This design was run with modified .lib files in place of the original ASAP7 PDK's. Gate delays, capacitances and power were changed (see the excerpt below), so these are not the results of the original ASAP7. The PDK's .lef, .gds and wire RC files are unchanged.

## config.mk

```make
export PLATFORM = asap7
export DESIGN_NAME = key_debounce
export DESIGN_NICKNAME = d
export VERILOG_FILES = /design/src/rtl/key_debounce.sv
export SDC_FILE = /design/constraint.sdc
export NUM_CORES = 1
export LEC_CHECK = 0
export CAP_MARGIN = 25
export CORE_UTILIZATION = 30
export CORNER = TC
export CTS_CLUSTER_SIZE = 12
export DETAILED_ROUTE_END_ITERATION = 10
export DONT_BUFFER_PORTS = 1
export GPL_TIMING_DRIVEN = 0
export PLACE_DENSITY = 0.56
export REMOVE_ABC_BUFFERS = 1
export SETUP_SLACK_MARGIN = 50.0
export SLEW_MARGIN = 25
export SYNTH_ARGS = -nofsm -noshare
export SYNTH_HDL_FRONTEND = slang
export SYNTH_SLANG_ARGS = --single-unit
export TC_NLDM_LIB_FILES = /design/modified/asap7sc7p5t_AO_RVT_TT_nldm_211120.lib /design/modified/asap7sc7p5t_INVBUF_RVT_TT_nldm_220122.lib /design/modified/asap7sc7p5t_OA_RVT_TT_nldm_211120.lib /design/modified/asap7sc7p5t_SIMPLE_RVT_TT_nldm_211120.lib /design/modified/asap7sc7p5t_SEQ_RVT_TT_nldm_220123.lib
```

## constraint.sdc

```tcl
# times in ps, capacitances in fF
create_clock -name sclk -period 206 [get_ports sclk]
set_input_delay 20.6 -clock sclk [delete_from_list [all_inputs] [get_ports sclk]]
set_output_delay 20.6 -clock sclk [all_outputs]
set_load 2 [all_outputs]
```

## src/rtl/key_debounce.sv

```systemverilog
// Push-button debouncer: 2-FF synchroniser, IDLE/P_FILT/DOWN/R_FILT filter FSM, registered events.
// Optional long-press pulse when KEY_LONG_PRESS_EN is defined; otherwise key_long is tied low.
module key_debounce #(
  parameter int unsigned FILTER_CNT = 1000000,
  parameter bit          KEY_ACTIVE = 1'b0,
  parameter int unsigned LONG_CNT   = 50000000
) (
  input  logic sclk,
  input  logic rst,
  input  logic key_in,
  output logic key_state,
  output logic key_press,
  output logic key_release,
  output logic key_long
);

  localparam int unsigned CntW = ($clog2(FILTER_CNT) > 1) ? $clog2(FILTER_CNT) : 1;
  localparam logic [CntW-1:0] CntLast = CntW'(FILTER_CNT - 1);

  typedef enum logic [1:0] {StIdle, StPFilt, StDown, StRFilt} state_e;

  logic      sync1_q, sync2_q;
  logic      key_act;
  state_e    state_q, state_d;
  logic [CntW-1:0] cnt_q, cnt_d;
  logic      press_d, release_d;

  // Synchroniser resets to the released level so reset release never looks like a press.
  always_ff @(posedge sclk or posedge rst) begin
    if (rst) begin
      sync1_q <= ~KEY_ACTIVE;
      sync2_q <= ~KEY_ACTIVE;
    end else begin
      sync1_q <= key_in;
      sync2_q <= sync1_q;
    end
  end

  assign key_act = (sync2_q == KEY_ACTIVE);

  always_comb begin
    state_d   = state_q;
    cnt_d     = cnt_q;
    press_d   = 1'b0;
    release_d = 1'b0;
    unique case (state_q)
      StIdle: begin
        if (key_act) begin
          state_d = StPFilt;
          cnt_d   = '0;
        end
      end
      StPFilt: begin
        if (!key_act) begin
          state_d = StIdle;
          cnt_d   = '0;
        end else if (cnt_q == CntLast) begin
          state_d = StDown;
          cnt_d   = '0;
          press_d = 1'b1;
        end else begin
          cnt_d = cnt_q + 1'b1;
        end
      end
      StDown: begin
        if (!key_act) begin
          state_d = StRFilt;
          cnt_d   = '0;
        end
      end
      StRFilt: begin
        if (key_act) begin
          state_d = StDown;
          cnt_d   = '0;
        end else if (cnt_q == CntLast) begin
          state_d   = StIdle;
          cnt_d     = '0;
          release_d = 1'b1;
        end else begin
          cnt_d = cnt_q + 1'b1;
        end
      end
      default: begin
        state_d = StIdle;
        cnt_d   = '0;
      end
    endcase
  end

  always_ff @(posedge sclk or posedge rst) begin
    if (rst) begin
      state_q     <= StIdle;
      cnt_q       <= '0;
      key_state   <= 1'b0;
      key_press   <= 1'b0;
      key_release <= 1'b0;
    end else begin
      state_q     <= state_d;
      cnt_q       <= cnt_d;
      key_state   <= (state_d == StDown) || (state_d == StRFilt);
      key_press   <= press_d;
      key_release <= release_d;
    end
  end

`ifdef KEY_LONG_PRESS_EN
  localparam int unsigned LongW = ($clog2(LONG_CNT) > 1) ? $clog2(LONG_CNT) : 1;
  localparam logic [LongW-1:0] LongLast = LongW'(LONG_CNT - 1);

  logic [LongW-1:0] lcnt_q, lcnt_d;
  logic             fired_q, fired_d;
  logic             long_d;

  // Counter saturates at LongLast; fired_q keeps it to one pulse per press, even across R_FILT.
  always_comb begin
    lcnt_d  = lcnt_q;
    fired_d = fired_q;
    long_d  = 1'b0;
    unique case (state_q)
      StIdle, StPFilt: begin
        lcnt_d  = '0;
        fired_d = 1'b0;
      end
      StDown: begin
        if (lcnt_q != LongLast) begin
          lcnt_d = lcnt_q + 1'b1;
        end else if (!fired_q) begin
          long_d  = 1'b1;
          fired_d = 1'b1;
        end
      end
      default: ;
    endcase
  end

  always_ff @(posedge sclk or posedge rst) begin
    if (rst) begin
      lcnt_q   <= '0;
      fired_q  <= 1'b0;
      key_long <= 1'b0;
    end else begin
      lcnt_q   <= lcnt_d;
      fired_q  <= fired_d;
      key_long <= long_d;
    end
  end
`else
  logic unused_long_cnt;
  assign unused_long_cnt = ^LONG_CNT;
  assign key_long = 1'b0;
`endif

endmodule

```

## asap7_excerpts/config.mk

```make
# Some lines of asap7/config.mk
# The design's config.mk overrides what is set with ?=.
export DONT_USE_CELLS          = *x1p*_ASAP7* *xp*_ASAP7*
export DONT_USE_CELLS          += SDF* ICG*
export MIN_ROUTING_LAYER       ?= M2
export MIN_CLK_ROUTING_LAYER   ?= M4
export MAX_ROUTING_LAYER       ?= M7
```

## asap7_excerpts/tech.lef

```lef
# Some lines of asap7/lef/asap7_tech_1x_201209.lef
LAYER M2
  TYPE ROUTING ;
  DIRECTION HORIZONTAL ;
  WIDTH 0.018 ;
  PITCH 0.045 0.036 ;
END M2
LAYER M3
  TYPE ROUTING ;
  DIRECTION VERTICAL ;
  PITCH 0.036 ;
  WIDTH 0.018 ;
END M3
LAYER M4
  TYPE ROUTING ;
  DIRECTION HORIZONTAL ;
  PITCH 0.048 ;
  WIDTH 0.024 ;
END M4
LAYER M5
  TYPE ROUTING ;
  DIRECTION VERTICAL ;
  PITCH 0.048 ;
  WIDTH 0.024 ;
END M5
LAYER M6
  TYPE ROUTING ;
  DIRECTION HORIZONTAL ;
  PITCH 0.064 ;
  WIDTH 0.032 ;
END M6
LAYER M7
  TYPE ROUTING ;
  DIRECTION VERTICAL ;
  PITCH 0.064 ;
  WIDTH 0.032 ;
  TYPE ROUTING ;
  DIRECTION VERTICAL ;
END M7
# Some lines of asap7/lef/asap7sc7p5t_28_R_1x_220121a.lef
SITE asap7sc7p5t
  CLASS CORE ;
  SIZE 0.054 BY 0.270 ;
END asap7sc7p5t
```

## asap7_excerpts/setRC.tcl

```tcl
# Some lines of asap7/setRC.tcl
# kohm/um and fF/um, for estimates until the routed wires are extracted.
set_layer_rc -layer M2 -resistance 4.62311E-02 -capacitance 1.84542E-01
set_layer_rc -layer M3 -resistance 3.63251E-02 -capacitance 1.53955E-01
set_layer_rc -layer M4 -resistance 2.03083E-02 -capacitance 1.89434E-01
set_layer_rc -layer M5 -resistance 1.93005E-02 -capacitance 1.71593E-01
set_layer_rc -layer M6 -resistance 1.18619E-02 -capacitance 1.76146E-01
set_layer_rc -layer M7 -resistance 1.25311E-02 -capacitance 1.47030E-01
set_wire_rc -signal -resistance 3.23151E-02 -capacitance 1.73323E-01
set_wire_rc -clock -resistance 5.13971E-02 -capacitance 1.44549E-01
```

## asap7_excerpts/modified/cells.lib

```liberty
/* modified .lib (not the original values) */
/* An excerpt, not the whole library; the values are the modified ones that the flow read. It holds,
   for a selection of cell families, the type with the most total area after synthesis of the first
   run. It also covers part of the worst setup path after synthesis of the first run. Some of that
   path's arcs have their delay table, with only the index points near the path's slews and loads.
   Of an arc's conditions, only those that set its delay on the path are kept. Further tables are
   examples, with their first few index points only. Units and nominal conditions, the same in each
   file, are given once. Everything else is left out. */
/* /design/modified/asap7sc7p5t_AO_RVT_TT_nldm_211120.lib (modified) */
library (asap7sc7p5t_AO_RVT_TT_nldm_211120) {
  delay_model : table_lookup;
  capacitive_load_unit (1,ff);
  leakage_power_unit : "1pW";
  time_unit : "1ps";
  voltage_unit : "1V";
  nom_voltage : 0.7;
  lu_table_template (delay_template_7x7_x1) {
    variable_1 : input_net_transition;
    variable_2 : total_output_net_capacitance;
  }
  cell (AO21x1_ASAP7_75t_R) {
    area : 0.08748;
    leakage_power () {
      value : 232.959;
    }
    pin (Y) {
      direction : output;
      function : "(A1 * A2) + (B)";
    }
    pin (A1) {
      direction : input;
      capacitance : 0.45594;
      rise_capacitance : 0.45594;
      fall_capacitance : 0.448933;
    }
    pin (A2) {
      direction : input;
      capacitance : 0.467416;
      rise_capacitance : 0.467416;
      fall_capacitance : 0.46708;
    }
    pin (B) {
      direction : input;
      capacitance : 0.468004;
      rise_capacitance : 0.462898;
      fall_capacitance : 0.468004;
    }
  }
  cell (AO32x1_ASAP7_75t_R) {
    area : 0.11664;
    pin (Y) {
      direction : output;
      function : "(A1 * A2 * A3) + (B1 * B2)";
      timing () {
        related_pin : "B2";
        timing_sense : positive_unate;
        timing_type : combinational;
        when : "(A1 * A2 * !A3 * B1)";
        cell_fall (delay_template_7x7_x1) {
          index_1 ("5, 10");
          index_2 ("0.72, 1.44");
          values ( \
            "22.0539, 24.7276", \
            "23.189, 25.8377" \
          );
        }
      }
    }
    pin (A1) {
      direction : input;
      capacitance : 0.411967;
      rise_capacitance : 0.408779;
      fall_capacitance : 0.411967;
    }
    pin (A2) {
      direction : input;
      capacitance : 0.341835;
      rise_capacitance : 0.341835;
      fall_capacitance : 0.338809;
    }
    pin (A3) {
      direction : input;
      capacitance : 0.381568;
      rise_capacitance : 0.381568;
      fall_capacitance : 0.378062;
    }
    pin (B1) {
      direction : input;
      capacitance : 0.363302;
      rise_capacitance : 0.363302;
      fall_capacitance : 0.36329;
    }
    pin (B2) {
      direction : input;
      capacitance : 0.328929;
      rise_capacitance : 0.328929;
      fall_capacitance : 0.324289;
    }
  }
}
/* /design/modified/asap7sc7p5t_INVBUF_RVT_TT_nldm_220122.lib (modified) */
library (asap7sc7p5t_INVBUF_RVT_TT_nldm_211120) {
  lu_table_template (delay_template_7x7_x1) {
    variable_1 : input_net_transition;
    variable_2 : total_output_net_capacitance;
  }
  power_lut_template (power_template_7x7_x1) {
    variable_1 : input_transition_time;
    variable_2 : total_output_net_capacitance;
  }
  cell (BUFx2_ASAP7_75t_R) {
    area : 0.0729;
    leakage_power () {
      value : 189.632;
    }
    pin (Y) {
      direction : output;
      function : "A";
      timing () {
        related_pin : "A";
        timing_sense : positive_unate;
        timing_type : combinational;
        cell_fall (delay_template_7x7_x1) {
          index_1 ("5, 10");
          index_2 ("1.44, 2.88");
          values ( \
            "12.0049, 13.9865", \
            "13.1003, 15.0961" \
          );
        }
      }
      internal_power () {
        related_pin : "A";
        rise_power (power_template_7x7_x1) {
          index_1 ("5, 10, 20");
          index_2 ("1.44, 2.88");
          values ( \
            "0.218979, 0.229451", \
            "0.214386, 0.223989", \
            "0.204827, 0.210957" \
          );
        }
      }
    }
    pin (A) {
      direction : input;
      capacitance : 0.464823;
      rise_capacitance : 0.464823;
      fall_capacitance : 0.46478;
    }
  }
  cell (INVx1_ASAP7_75t_R) {
    area : 0.04374;
    leakage_power () {
      value : 50.1356;
    }
    pin (Y) {
      direction : output;
      function : "!A";
      timing () {
        related_pin : "A";
        timing_sense : negative_unate;
        timing_type : combinational;
        cell_rise (delay_template_7x7_x1) {
          index_1 ("5, 10");
          index_2 ("0.72, 1.44");
          values ( \
            "5.04222, 7.18411", \
            "6.35053, 8.47961" \
          );
        }
      }
      internal_power () {
        related_pin : "A";
        rise_power (power_template_7x7_x1) {
          index_1 ("5, 10");
          index_2 ("0.72, 1.44, 2.88");
          values ( \
            "0.124008, 0.127252, 0.129444", \
            "0.118562, 0.121623, 0.12256" \
          );
        }
      }
    }
    pin (A) {
      direction : input;
      capacitance : 0.613729;
      rise_capacitance : 0.613729;
      fall_capacitance : 0.613451;
    }
  }
}
/* /design/modified/asap7sc7p5t_OA_RVT_TT_nldm_211120.lib (modified) */
library (asap7sc7p5t_OA_RVT_TT_nldm_211120) {
  lu_table_template (delay_template_7x7_x1) {
    variable_1 : input_net_transition;
    variable_2 : total_output_net_capacitance;
  }
  cell (OA211x2_ASAP7_75t_R) {
    area : 0.11664;
    leakage_power () {
      value : 251.929;
    }
    pin (Y) {
      direction : output;
      function : "(A1 * B * C) + (A2 * B * C)";
      timing () {
        related_pin : "A1";
        timing_sense : positive_unate;
        timing_type : combinational;
        cell_rise (delay_template_7x7_x1) {
          index_1 ("5, 10, 20");
          index_2 ("1.44, 2.88, 5.76");
          values ( \
            "19.0159, 22.0422, 27.0949", \
            "20.0344, 23.0645, 28.1112", \
            "22.2716, 25.2908, 30.3226" \
          );
        }
      }
    }
    pin (A1) {
      direction : input;
      capacitance : 0.434402;
      rise_capacitance : 0.429979;
      fall_capacitance : 0.434402;
    }
    pin (A2) {
      direction : input;
      capacitance : 0.460048;
      rise_capacitance : 0.459819;
      fall_capacitance : 0.460048;
    }
    pin (B) {
      direction : input;
      capacitance : 0.350493;
      rise_capacitance : 0.350493;
      fall_capacitance : 0.344919;
    }
    pin (C) {
      direction : input;
      capacitance : 0.359964;
      rise_capacitance : 0.359964;
      fall_capacitance : 0.352312;
    }
  }
}
/* /design/modified/asap7sc7p5t_SIMPLE_RVT_TT_nldm_211120.lib (modified) */
library (asap7sc7p5t_SIMPLE_RVT_TT_nldm_211120) {
  lu_table_template (delay_template_7x7_x1) {
    variable_1 : input_net_transition;
    variable_2 : total_output_net_capacitance;
  }
  cell (AND3x1_ASAP7_75t_R) {
    area : 0.08748;
    leakage_power () {
      value : 114.866;
    }
    pin (Y) {
      direction : output;
      function : "(A * B * C)";
    }
    pin (A) {
      direction : input;
      capacitance : 0.460009;
      rise_capacitance : 0.4595;
      fall_capacitance : 0.460009;
    }
    pin (B) {
      direction : input;
      capacitance : 0.431352;
      rise_capacitance : 0.431352;
      fall_capacitance : 0.422059;
    }
    pin (C) {
      direction : input;
      capacitance : 0.430786;
      rise_capacitance : 0.430786;
      fall_capacitance : 0.420636;
    }
  }
  cell (AND4x1_ASAP7_75t_R) {
    area : 0.10206;
    pin (Y) {
      direction : output;
      function : "(A * B * C * D)";
      timing () {
        related_pin : "C";
        timing_sense : positive_unate;
        timing_type : combinational;
        cell_rise (delay_template_7x7_x1) {
          index_1 ("20, 40");
          index_2 ("0.72, 1.44");
          values ( \
            "19.8232, 22.3941", \
            "21.8953, 24.4903" \
          );
        }
      }
    }
    pin (A) {
      direction : input;
      capacitance : 0.463804;
      rise_capacitance : 0.462901;
      fall_capacitance : 0.463804;
    }
    pin (B) {
      direction : input;
      capacitance : 0.430966;
      rise_capacitance : 0.430966;
      fall_capacitance : 0.422112;
    }
    pin (C) {
      direction : input;
      capacitance : 0.428457;
      rise_capacitance : 0.428457;
      fall_capacitance : 0.41815;
    }
    pin (D) {
      direction : input;
      capacitance : 0.442868;
      rise_capacitance : 0.442868;
      fall_capacitance : 0.432746;
    }
  }
  cell (NAND2x1_ASAP7_75t_R) {
    area : 0.08748;
    leakage_power () {
      value : 118.606;
    }
    pin (Y) {
      direction : output;
      function : "(!A) + (!B)";
      timing () {
        related_pin : "A";
        timing_sense : negative_unate;
        timing_type : combinational;
        cell_rise (delay_template_7x7_x1) {
          index_1 ("5, 10");
          index_2 ("0.72, 1.44, 2.88");
          values ( \
            "6.33003, 8.13819, 11.6649", \
            "7.37642, 9.24394, 12.7589" \
          );
        }
      }
    }
    pin (A) {
      direction : input;
      capacitance : 1.04959;
      rise_capacitance : 1.04959;
      fall_capacitance : 1.01121;
    }
    pin (B) {
      direction : input;
      capacitance : 1.04975;
      rise_capacitance : 1.04817;
      fall_capacitance : 1.04975;
    }
  }
  cell (NOR2x1_ASAP7_75t_R) {
    area : 0.08748;
    leakage_power () {
      value : 76.3184;
    }
    pin (Y) {
      direction : output;
      function : "(!A * !B)";
    }
    pin (A) {
      direction : input;
      capacitance : 1.08147;
      rise_capacitance : 1.04084;
      fall_capacitance : 1.08147;
    }
    pin (B) {
      direction : input;
      capacitance : 1.09855;
      rise_capacitance : 1.09855;
      fall_capacitance : 1.09589;
    }
  }
  cell (NOR3x1_ASAP7_75t_R) {
    area : 0.16038;
    pin (Y) {
      direction : output;
      function : "(!A * !B * !C)";
      timing () {
        related_pin : "B";
        timing_sense : negative_unate;
        timing_type : combinational;
        cell_rise (delay_template_7x7_x1) {
          index_1 ("10, 20, 40");
          index_2 ("1.44, 2.88, 5.76");
          values ( \
            "11.2982, 15.4313, 23.6207", \
            "13.1938, 17.3586, 25.5776", \
            "15.9322, 20.7964, 29.2307" \
          );
        }
      }
    }
    pin (A) {
      direction : input;
      capacitance : 1.42111;
      rise_capacitance : 1.42111;
      fall_capacitance : 1.41778;
    }
    pin (B) {
      direction : input;
      capacitance : 1.38047;
      rise_capacitance : 1.32513;
      fall_capacitance : 1.38047;
    }
    pin (C) {
      direction : input;
      capacitance : 1.33402;
      rise_capacitance : 1.27283;
      fall_capacitance : 1.33402;
    }
  }
  cell (OR4x1_ASAP7_75t_R) {
    area : 0.10206;
    leakage_power () {
      value : 79.0559;
    }
    pin (Y) {
      direction : output;
      function : "(A) + (B) + (C) + (D)";
      timing () {
        related_pin : "B";
        timing_sense : positive_unate;
        timing_type : combinational;
        cell_fall (delay_template_7x7_x1) {
          index_1 ("10, 20, 40");
          index_2 ("2.88, 5.76");
          values ( \
            "28.538, 35.3808", \
            "29.8831, 36.7312", \
            "32.7769, 39.6174" \
          );
        }
      }
    }
    pin (A) {
      direction : input;
      capacitance : 0.572328;
      rise_capacitance : 0.572328;
      fall_capacitance : 0.568798;
    }
    pin (B) {
      direction : input;
      capacitance : 0.529781;
      rise_capacitance : 0.519431;
      fall_capacitance : 0.529781;
    }
    pin (C) {
      direction : input;
      capacitance : 0.525866;
      rise_capacitance : 0.515548;
      fall_capacitance : 0.525866;
    }
    pin (D) {
      direction : input;
      capacitance : 0.544543;
      rise_capacitance : 0.5326;
      fall_capacitance : 0.544543;
    }
  }
  cell (TIEHIx1_ASAP7_75t_R) {
    area : 0.04374;
    leakage_power () {
      value : 1.4117;
    }
    pin (H) {
      direction : output;
      function : "1";
    }
  }
  cell (XNOR2x2_ASAP7_75t_R) {
    area : 0.16038;
    leakage_power () {
      value : 354.805;
    }
    pin (Y) {
      direction : output;
      function : "(A * B) + (!A * !B)";
      timing () {
        related_pin : "B";
        timing_sense : negative_unate;
        timing_type : combinational;
        when : "!A";
        cell_fall (delay_template_7x7_x1) {
          index_1 ("5, 10, 20, 40");
          index_2 ("1.44, 2.88");
          values ( \
            "35.836, 39.673", \
            "37.3938, 41.1953", \
            "40.1501, 43.9772", \
            "44.2699, 48.0919" \
          );
        }
      }
    }
    pin (A) {
      direction : input;
      capacitance : 1.00183;
      rise_capacitance : 0.997445;
      fall_capacitance : 1.00183;
    }
    pin (B) {
      direction : input;
      capacitance : 0.968558;
      rise_capacitance : 0.968558;
      fall_capacitance : 0.860843;
    }
  }
}
/* /design/modified/asap7sc7p5t_SEQ_RVT_TT_nldm_220123.lib (modified) */
library (asap7sc7p5t_SEQ_RVT_TT_nldm_220123) {
  lu_table_template (delay_template_7x7) {
    variable_1 : input_net_transition;
    variable_2 : total_output_net_capacitance;
  }
  power_lut_template (passive_power_template_7x1) {
    variable_1 : input_transition_time;
  }
  cell (DFFASRHQNx1_ASAP7_75t_R) {
    area : 0.37908;
    leakage_power () {
      value : 271.242;
    }
    pin (QN) {
      direction : output;
      function : "IQN";
      timing () {
        related_pin : "CLK";
        timing_sense : non_unate;
        timing_type : rising_edge;
        cell_fall (delay_template_7x7) {
          index_1 ("5, 10");
          index_2 ("1.44, 2.88, 5.76");
          values ( \
            "47.0877, 54.445, 65.3227", \
            "48.4849, 55.8458, 66.7233" \
          );
        }
      }
    }
    pin (CLK) {
      direction : input;
      capacitance : 0.499931;
      rise_capacitance : 0.499931;
      fall_capacitance : 0.497984;
      internal_power () {
        when : "(!D * !RESETN * !SETN * !QN)";
        rise_power (passive_power_template_7x1) {
          index_1 ("5, 10, 20");
          values ( \
            "0.277695, 0.274672, 0.269597" \
          );
        }
      }
    }
    pin (D) {
      direction : input;
      capacitance : 0.606613;
      rise_capacitance : 0.606613;
      fall_capacitance : 0.603455;
    }
    pin (RESETN) {
      direction : input;
      capacitance : 0.798973;
      rise_capacitance : 0.798973;
      fall_capacitance : 0.79631;
    }
    pin (SETN) {
      direction : input;
      capacitance : 1.16581;
      rise_capacitance : 1.16342;
      fall_capacitance : 1.16581;
    }
    ff (IQN,IQNN) {
      clear : "!SETN";
      clocked_on : "CLK";
      next_state : "!D";
      preset : "!RESETN";
    }
  }
}
```

# results with the modified .lib
-- Use of the excerpt's cells after synthesis of the first run
- instances and area (cell type ; count ; total area (um2)):
    DFFASRHQNx1 ; 26 ; 9.856
    INVx1 ; 27 ; 1.181
    BUFx2 ; 16 ; 1.166
    NOR2x1 ; 13 ; 1.137
    AND3x1 ; 12 ; 1.050
    OR4x1 ; 9 ; 0.919
    AND4x1 ; 7 ; 0.714
    OA211x2 ; 6 ; 0.700
    AO21x1 ; 7 ; 0.612
    AO32x1 ; 5 ; 0.583
    NAND2x1 ; 3 ; 0.262
    NOR3x1 ; 1 ; 0.160
    XNOR2x2 ; 1 ; 0.160
    TIEHIx1 ; 1 ; 0.044
    other types (14) ; 41 ; 4.578
    total ; 175 ; 23.124

-- Worst setup path after synthesis of the first run, arc by arc
Ideal clock, no wire load.
- path kind: register to register
- clock arrival at the launching flip-flop: 0.0 ps
- arcs (cell type ; timing arc ; transitions ; input slew (ps) ; load capacitance (fF) ; arc delay (ps) ; output arrival (ps)):
    DFFASRHQNx1 ; CLK to QN ; rise to fall ; 0.0 ; 3.21 ; 54.3 ; 54.3
    OR4x1 ; B to Y ; fall to fall ; 32.6 ; 3.51 ; 33.2 ; 87.5
    NOR3x1 ; B to Y ; fall to rise ; 20.3 ; 2.46 ; 16.2 ; 103.7
    AND4x1 ; C to Y ; rise to rise ; 21.4 ; 0.97 ; 20.9 ; 124.6
    XNOR2x2 ; B to Y ; rise to fall ; 10.4 ; 0.32 ; 34.6 ; 159.1
    AO32x1 ; B2 to Y ; fall to fall ; 8.9 ; 0.46 ; 22.0 ; 181.1
    BUFx2 ; A to Y ; fall to fall ; 7.9 ; 0.60 ; 11.5 ; 192.6
- arrival: 192.6 ps
- data required time: 200.2 ps
- slack: 7.6 ps

# results with the modified .lib
==> run_results.csv, run 1 <==
group,metric,value,unit
drt,wl_m3,241,um
timing,whs,11.6,ps
clock_tree,cts_buffers,3,
drt,ant_nets,0,
worst_setup_path,cp_max_fo,6,
timing,worst-slew-pin-transition,179,ps
clock_tree,clk_pin_slew,33,ps
clock_tree,h-tree-depth,1,
drt,drc_errors,0,
power,vdd_drop_max,0.00466,V
worst_setup_path,cp-startpoint,"cnt_q[5]",
worst_setup_path,worstSetupPathType,"register to register",
worst_setup_path,slowest_delay,58,ps
timing,setup_tns,0,ps
placement,port-buffer-count,0,
floorplanning,die_w,10.8,um
worst_setup_path,slowest_stage,"DFFASRHQNx1",
placement,post-place-cells,247,
logic_synthesis,synth_area_leaders,"DFFASRHQNx1, INVx1, BUFx2, NOR2x1, AND3x1",
floorplanning,row_count,32,
worst_setup_path,worstReg2RegEnd,"cnt_q[19]",
global_route,grt_pass1_wl,772,um
worst_setup_path,worst-r2r-setup-slack,16,ps
power,p_sw,0.0684,mW
power,combinationalPowerShare,12.6,%
timing,rsz0062_at_grt,"true",
cells_and_area,syn_to_final_growth,27.4,%
status,status,"completed",
clock_tree,cts_tree,"done",
logic_synthesis,ys_types,28,
drt,drt-initial-drc-count,27,
placement,dp_hpwl,265,um
timing,hold_viol,0,
timing,setup_viol,0,
worst_setup_path,timing.rr.start,"cnt_q[5]",
clock_tree,clk_latency,34,ps
timing,relSlewSlack,44.1,%
power,pwr-share-clk,47.4,%
timing,fmax,5270,MHz
cells_and_area,drive_gt1_share,36.8,%
cells_and_area,final_cell_mix,"BUFx3, INVx1, DFFASRHQNx1, TIEHIx1, NOR2x1",
cells_and_area,n_antenna_cell,0,
global_route,grt_max_degree,27,
logic_synthesis,synth-seq-cells,26,
clock_tree,cts.root.buffer_cell,"BUFx2",
worst_setup_path,cp-endpoint,"cnt_q[19]",
cells_and_area,final_util,39.0,%
drt,drt-m2-wl,185,um
global_route,grt_overflow,0,
power,p_sw_share,29.4,%
logic_synthesis,syn_area,23.1,um2
power,p_leak,30.8,nW
flow_run,cap_violations,0,
logic_synthesis,syn_area_per_cell,0.132,um2
drt,dr.pass1.iters,4,
logic_synthesis,yosys_warnings,1,
power,internal-power,0.164,mW
drt,wl_m4,34,um
logic_synthesis,synth_largest_area_cell,"DFFASRHQNx1",
power,power_frac_seq,40.1,%
logic_synthesis,ys_seq_area_share,42.6,%
worst_setup_path,crit_arrival,222,ps
cells_and_area,final_common_cell,"BUFx3",
clock_tree,cts_buffer_depth,2,
placement,gp_congestion,0.515,
timing,fin_skew,3.81,ps
drt,dr_total_vias,1797,
timing,maxSlewViolCount,0,
drt,avgViaCountPerCell,6.09,
cells_and_area,fin_area,29.5,um2
cells_and_area,final_cells,295,
worst_setup_path,critical_path_required,238,ps
floorplanning,coreArea,75.6,um2
global_route,grt_pass1_vias,1702,
worst_setup_path,r2r_cells,6,
floorplanning,start_util,30.6,%
worst_setup_path,critPathLaunchType,"register",
placement,placed_area,24.8,um2
global_route,grtUsageTotal,5.25,%
floorplanning,io-pin-count,7,
cells_and_area,fin_nets,235,
timing,fin_crit_sh,92.0,%
logic_synthesis,synth_top_area_share,42.6,%
worst_setup_path,worst_setup_path_end_kind,"register",
drt,wl,471,um
drt,wire_per_inst,1.60,um
worst_setup_path,path_cells,"OR4x1 -> OR2x2 -> OR4x2 -> BUFx3 -> AO31x2 -> AO22x1",
floorplanning,die-area,116,um2
min_path,min_path_type,"input port to register",
clock_tree,cts_sinks,26,
floorplanning,die_h,10.8,um
timing,layout_min_cycle_time,190,ps
logic_synthesis,syn_inst,175,
power,powerDensity,7900,mW/mm2
==> power groups by stage <==
stage / sequential (mW) / clock [mW] / combinational, mW
after global routing: 0.0932 / 0.116 / 0.0307
after detailed placement: 0.0962 / 0 / 0.0198
after global placement: 0.0962 / 0 / 0.0197
final: 0.0932 / 0.110 / 0.0293
after floorplan: 0.0959 / 0 / 0.0175
after CTS: 0.0934 / 0.113 / 0.0260
==> how the worst min path moves through the flow <==
stage	startpoint	endpoint	slack, ps	cells past startpoint
detailed placement	key_in	sync1_q	12	0
CTS	key_in	sync1_q	10	4
global placement	key_in	sync1_q	12	0
global route	key_in	sync1_q	9	4
finish	key_in	sync1_q	12	4
floorplan	key_in	sync1_q	12	0
==> logic make-up after synthesis <==
group	synth area share, %
xor+xnor	1.39
flops	42.6
simple gates	25.8
other cells	0.378
buf+inv	10.8
compound gates	19.0
==> cell type report <==
type,count,area (um2)
multi-input cells,108,11.4
repair buffers,39,3.41
well taps,64,1.87
flip-flops and latches,26,9.86
tie cells,27,1.18
inverters,27,1.20
clock buffers,4,0.539
fillers,374,46.1
==> routing by layer <==
layer | vias up | share of wire [%] | track usage (%)
M2 | 1003 | 39 | 11.8
M6 | 0 | 0 | 0
M4 | 10 | 7.2 | 1.07
M1 | 694 | - | -
M3 | 90 | 51 | 11.3
M5 | 0 | 1.9 | 1.26
M7 | - | 0 | 0
==> stage by stage <==
| stage | power [mW] | setup WS (ps) |
|---|---|---|
| 6_report | 0.233 | 16.4 |
| 5_1_grt | 0.240 | 14.2 |
| 4_1_cts | 0.232 | 16.5 |
| 3_5_place_dp | 0.116 | -25.8 |
| 3_3_place_gp | 0.116 | -25.2 |
| 2_1_floorplan | 0.113 | -7.39 |
==> sequential cells by signal, summed over array words and instances, names as in the netlist <==
signal       cells
cnt_q           20
key_press        1
key_release      1
key_state        1
state_q          1
sync1_q          1
sync2_q          1
==> Yosys cell counts <==
cell type,instances
OR4x1,9
OA21x2,5
AO221x1,2
TIEHIx1,1
INVx1,27
AO32x1,5
OA22x2,4
NAND2x1,3
AND5x1,2
OR3x1,5
BUFx6f,1
XNOR2x2,1
AO22x1,1
NOR3x1,1
AND3x1,12
NOR2x1,13
XOR2x2,1
DFFASRHQNx1,26
AND4x1,7
AO21x1,7
OR2x2,6
AOI21x1,1
OA211x2,6
AO31x2,2
BUFx2,16
AO21x2,4
TIELOx1,1
AND2x2,6
==> worst max-delay path, delay by kind of cell, from the launching register on <==
kind / cells / cell delay [ps]
AO/OA/AOI/OAI: 2 / 33
buffers and inverters: 1 / 13
flip-flops: 1 / 58
AND/OR/NAND/NOR: 3 / 83
==> repair_timing <==
item                                    4_1_cts  5_1_grt
hold buffers                                  4        0
endpoints found under the setup margin       24       24
pin swaps                                    14       11
gates cloned                                  5        0
setup buffers                                24       11
endpoints found under the hold margin         1        0
resized for setup                             7        2
No activity file was read; power rests on OpenSTA's default activity.
==> run 2, diff against run 1 <==
--- a/config.mk
+++ b/config.mk
@@ -12,9 +12,9 @@
 export DETAILED_ROUTE_END_ITERATION = 10
 export DONT_BUFFER_PORTS = 1
 export GPL_TIMING_DRIVEN = 0
-export PLACE_DENSITY = 0.56
+export PLACE_DENSITY = 0.44
 export REMOVE_ABC_BUFFERS = 1
-export SETUP_SLACK_MARGIN = 50.0
+export SETUP_SLACK_MARGIN = 2.0
 export SLEW_MARGIN = 25
 export SYNTH_ARGS = -nofsm -noshare
 export SYNTH_HDL_FRONTEND = slang
# results with the modified .lib
==> run_results.csv, run 2 (synthesis gave the netlist of run 1 again) <==
group,metric,value,unit
drt,avgViaCountPerCell,6.05,
global_route,grt_max_degree,27,
cells_and_area,fin_nets,206,
timing,fin_crit_sh,96.5,%
floorplanning,row_count,32,
timing,fmax,5030,MHz
cells_and_area,final_common_cell,"INVx1",
global_route,grt_pass1_wl,749,um
timing,whs,11.2,ps
clock_tree,cts_buffer_depth,2,
drt,dr_total_vias,1608,
worst_setup_path,critPathLaunchType,"register",
worst_setup_path,worst_setup_path_end_kind,"register",
worst_setup_path,timing.rr.start,"cnt_q[18]",
cells_and_area,n_antenna_cell,0,
power,powerDensity,8540,mW/mm2
clock_tree,cts.root.buffer_cell,"BUFx2",
timing,maxSlewViolCount,0,
cells_and_area,largest_register_ffs,20,
drt,wl,471,um
cells_and_area,largest-register,"cnt_q",
cells_and_area,final_cell_mix,"INVx1, DFFASRHQNx1, TIEHIx1, AND3x1, NOR2x1",
timing,setup_viol,0,
cells_and_area,final_util,35.3,%
clock_tree,cts_buffers,3,
clock_tree,clk_latency,34,ps
placement,dp_hpwl,298,um
worst_setup_path,worst-r2r-setup-slack,7,ps
timing,rsz0062_at_grt,"true",
global_route,grtUsageTotal,5.18,%
timing,worst-slew-pin-transition,186,ps
floorplanning,start_util,30.6,%
worst_setup_path,cp-startpoint,"cnt_q[18]",
drt,dr.pass1.iters,5,
drt,wire_per_inst,1.77,um
worst_setup_path,worstReg2RegEnd,"cnt_q[4]",
drt,drc_errors,0,
global_route,grt_overflow,0,
placement,post-place-cells,247,
clock_tree,clk_pin_slew,34,ps
drt,drt-initial-drc-count,32,
global_route,grt_pass1_vias,1560,
worst_setup_path,r2r_cells,5,
cells_and_area,syn_to_final_growth,15.3,%
power,vdd_drop_max,0.00366,V
cells_and_area,drive_gt1_share,26.7,%
floorplanning,die_w,10.8,um
cells_and_area,final_cells,266,
floorplanning,io-pin-count,7,
floorplanning,die_h,10.8,um
placement,gp_congestion,0.514,
drt,ant_nets,0,
floorplanning,die-area,116,um2
timing,hold_viol,0,
timing,relSlewSlack,41.7,%
timing,layout_min_cycle_time,199,ps
worst_setup_path,worstSetupPathType,"register to register",
worst_setup_path,cp_max_fo,6,
worst_setup_path,cp-endpoint,"cnt_q[4]",
clock_tree,cts_tree,"done",
clock_tree,cts_sinks,26,
timing,fin_skew,4.33,ps
worst_setup_path,critical_path_required,238,ps
min_path,min_path_type,"input port to register",
flow_run,cap_violations,0,
clock_tree,h-tree-depth,1,
worst_setup_path,crit_arrival,231,ps
timing,setup_tns,0,ps
status,status,"completed",
power,p_leak,23.4,nW
placement,port-buffer-count,0,
floorplanning,coreArea,75.6,um2
-- run 2: cell types whose count changed in the layout (fill, tap and decap cells not counted), sizes merged --
cell and delta:
NOR2 -2, OR4 -1, BUF -26
-- run 2: how the worst min path moves through the flow --
stage | start | end | slack, ps | depth (start not counted)
final | key_in | sync1_q | 11 | 4
after global routing | key_in | sync1_q | 7 | 4
after CTS | key_in | sync1_q | 9 | 4
after detailed placement | key_in | sync1_q | 12 | 0
after global placement | key_in | sync1_q | 12 | 0
after floorplan | key_in | sync1_q | 12 | 0
-- run 2: repair_timing --
action / CTS / global route
pin swaps: 2 / 1
setup endpoints to repair: 24 / 10
hold buffers: 4 / 0
setup buffers: 6 / 3
endpoints found under the hold margin: 1 / 0
gates cloned: 1 / 1
gates resized for setup: 2 / 0
-- run 2: metrics by stage --
step | worst slack [ps] | area [um2] | power, mW
global route | 1.30 | 26.7 | 0.236
floorplan | -7.39 | 22.9 | 0.113
CTS | 4.01 | 26.3 | 0.230
global placement | -27.3 | 24.8 | 0.116
detailed placement | -29.0 | 24.8 | 0.116
finish | 7.20 | 26.7 | 0.228
-- run 2: final cells by class --
class                           count  area [um2]
Timing Repair Buffer               13        1.08
Clock buffer                        4       0.539
Sequential cell                    26        9.86
Inverter                           27        1.18
Tie cell                           27        1.18
Multi-Input combinational cell    105        11.0
Tap cell                           64        1.87
Fill cell                         372        48.9
-- run 2: critical path, cell delays in order (launching register included) --
cell         delay (ps)
DFFASRHQNx1          55
OR3x1                25
OR4x1                29
OR4x1                35
OA211x2              31
AO21x2               19
-- run 2: layer usage --
| metal | part of all wire [%] | vias to the layer above | track usage, % | routed length, um |
|---|---|---|---|---|
| M7 | 0 | - | 0 | 0 |
| M6 | 0 | 0 | 0 | 0 |
| M5 | 1.7 | 0 | 0.963 | 8 |
| M4 | 4.5 | 11 | 1.39 | 21 |
| M3 | 51 | 49 | 10.6 | 241 |
| M2 | 42 | 917 | 12.2 | 199 |
| M1 | - | 631 | - | - |
-- run 2: report_power, final --
part | internal (mW) | switching (mW) | total [mW]
clock network | 0.0604 | 0.0509 | 0.111
registers | 0.0906 | 0.00257 | 0.0932
logic | 0.00869 | 0.0146 | 0.0233
total | 0.160 | 0.0681 | 0.228
==> run 3, diff against run 2 <==
--- a/config.mk
+++ b/config.mk
@@ -12,7 +12,7 @@
 export DETAILED_ROUTE_END_ITERATION = 10
 export DONT_BUFFER_PORTS = 1
 export GPL_TIMING_DRIVEN = 0
-export PLACE_DENSITY = 0.44
+export PLACE_DENSITY = 0.42
 export REMOVE_ABC_BUFFERS = 1
 export SETUP_SLACK_MARGIN = 2.0
 export SLEW_MARGIN = 25
==> constraint.sdc (replaced) <==
# times in ps, capacitances in fF
create_clock -name sclk -period 210 [get_ports sclk]
set_input_delay 21 -clock sclk [delete_from_list [all_inputs] [get_ports sclk]]
set_output_delay 21 -clock sclk [all_outputs]
set_load 2 [all_outputs]
# results with the modified .lib
==> run_results.csv, run 3 (synthesis gave the netlist of run 1 again) <==
group,metric,value,unit
power,total_power,0.225,mW
drt,wl_m4,26,um
timing,layout_min_cycle_time,203,ps
cells_and_area,fin_area,26.9,um2
timing,relSlewSlack,42.9,%
placement,port-buffer-count,0,
power,vdd_drop_max,0.00409,V
cells_and_area,fin_nets,209,
timing,hold_viol,0,
clock_tree,clk_pin_slew,32,ps
timing,rsz0062_at_grt,"true",
drt,wl_m3,226,um
global_route,grt_pass1_wl,719,um
power,p_leak,24.3,nW
flow_run,cap_violations,0,
floorplanning,die-area,116,um2
clock_tree,cts_tree,"done",
floorplanning,row_count,32,
global_route,grt_max_degree,27,
drt,drc_errors,0,
drt,avgViaCountPerCell,6.09,
timing,fin_crit_sh,96.7,%
clock_tree,cts_sinks,26,
worst_setup_path,worstSetupPathType,"register to register",
drt,ant_nets,0,
timing,worst-slew-pin-transition,183,ps
status,status,"completed",
drt,wire_per_inst,1.66,um
global_route,grtUsagem2,10.6,%
timing,fmax,4920,MHz
floorplanning,start_util,30.6,%
cells_and_area,nFillCells,368,
cells_and_area,final_common_cell,"INVx1",
global_route,grtUsageTotal,4.94,%
worst_setup_path,critPathLaunchType,"register",
clock_tree,clk_latency,34,ps
clock_tree,h-tree-depth,1,
placement,gp_congestion,0.509,
worst_setup_path,crit_arrival,235,ps
cells_and_area,largest-register,"cnt_q",
timing,setup_viol,0,
worst_setup_path,worst_setup_path_end_kind,"register",
global_route,grt_pass1_vias,1562,
cells_and_area,n_antenna_cell,0,
timing,fin_skew,4.26,ps
power,powerDensity,8340,mW/mm2
clock_tree,cts_buffer_depth,2,
global_route,grt_overflow,0,
floorplanning,coreArea,75.6,um2
clock_tree,cts.root.buffer_cell,"BUFx2",
drt,drt-initial-drc-count,22,
placement,pre_cts_ws,-24.6,ps
clock_tree,cts_buffers,3,
global_route,grt_use_m4,1.50,%
global_route,grt-busiest-layer,"M3",
placement,placed_area,24.8,um2
cells_and_area,final_cell_mix,"INVx1, DFFASRHQNx1, TIEHIx1, BUFx3",
floorplanning,die_h,10.8,um
cells_and_area,largest_register_ffs,20,
cells_and_area,syn_to_final_growth,16.4,%
drt,dr_total_vias,1637,
floorplanning,io-pin-count,7,
floorplanning,die_w,10.8,um
global_route,grtUsagem3,10.8,%
min_path,min_path_type,"input port to register",
drt,dr.pass1.iters,3,
drt,wl,447,um
worst_setup_path,cp_max_fo,6,
timing,maxSlewViolCount,0,
drt,drt-m2-wl,188,um
worst_setup_path,critical_path_required,242,ps
placement,dp_hpwl,292,um
timing,setup_ws,6.86,ps
cells_and_area,drive_gt1_share,28.3,%
-- run 3: cell count changes in the layout (fill, tap and decap cells not counted) --
cell   previous run  this run
OR4x1            10         9
BUFx3             9        13
-- run 3: per-layer routing --
layer  share of wire [%]  vias to the layer above
M2                    42                      935
M1                     -                      634
M5                   1.3                        0
M3                    51                       63
M7                     0                        -
M4                   5.8                        5
M6                     0                        0
-- run 3: power breakdown --
part	internal, mW	switching [mW]
logic	0.00991	0.0148
clock network	0.0593	0.0495
registers	0.0889	0.00210
total	0.158	0.0664
-- run 3: path summary, 6_finish.rpt --
check / start / endpoint / slack, ps / depth (start not counted)
worst max-delay path: cnt_q[2] / cnt_q[17] / 7 / 7
worst min-delay path: key_in / sync1_q / 12 / 4
worst max register to register: cnt_q[2] / cnt_q[17] / 7 / 7
worst min register to register: sync1_q / sync2_q / 36 / 1
max in group asynchronous: rst / sync1_q / 130 / 1
min in group asynchronous: rst / cnt_q[0] / 18 / 1
-- run 3: what timing repair did --
| item | CTS | global route |
|---|---|---|
| setup endpoints to repair | 24 | 9 |
| hold buffers | 4 | 0 |
| setup buffers | 4 | 9 |
| pin swaps | 1 | 4 |
| gates cloned | 1 | 0 |
| gates resized for setup | 2 | 0 |
| endpoints found under the hold margin | 1 | 0 |
-- run 3: layout make-up --
class	instances	area, um2	area share (%)
Timing Repair Buffer	17	1.43	5.31
Sequential cell	26	9.86	36.6
Multi-Input combinational cell	104	10.9	40.4
Inverter	27	1.18	4.39
Tie cell	27	1.18	4.39
Tap cell	64	1.87	6.93
Clock buffer	4	0.539	2.00
-- run 3: critical path, stage by stage (launching register included) --
cell         delay, ps
DFFASRHQNx1         48
BUFx3               15
OR4x1               24
BUFx3               14
NOR3x1              18
AND4x1              22
XNOR2x2             35
AO32x1              23
-- run 3: stage by stage --
stage | cells | util, % | setup TNS (ps) | hold slack [ps]
2_1_floorplan | 183 | - | -19.3 | 12.6
3_3_place_gp | 247 | 32.8 | -265 | 12.7
3_5_place_dp | 247 | 32.8 | -302 | 12.7
4_1_cts | 260 | 34.6 | 0 | 9.78
5_1_grt | 269 | 35.6 | 0 | 9.03
6_report | 269 | 35.6 | 0 | 11.9
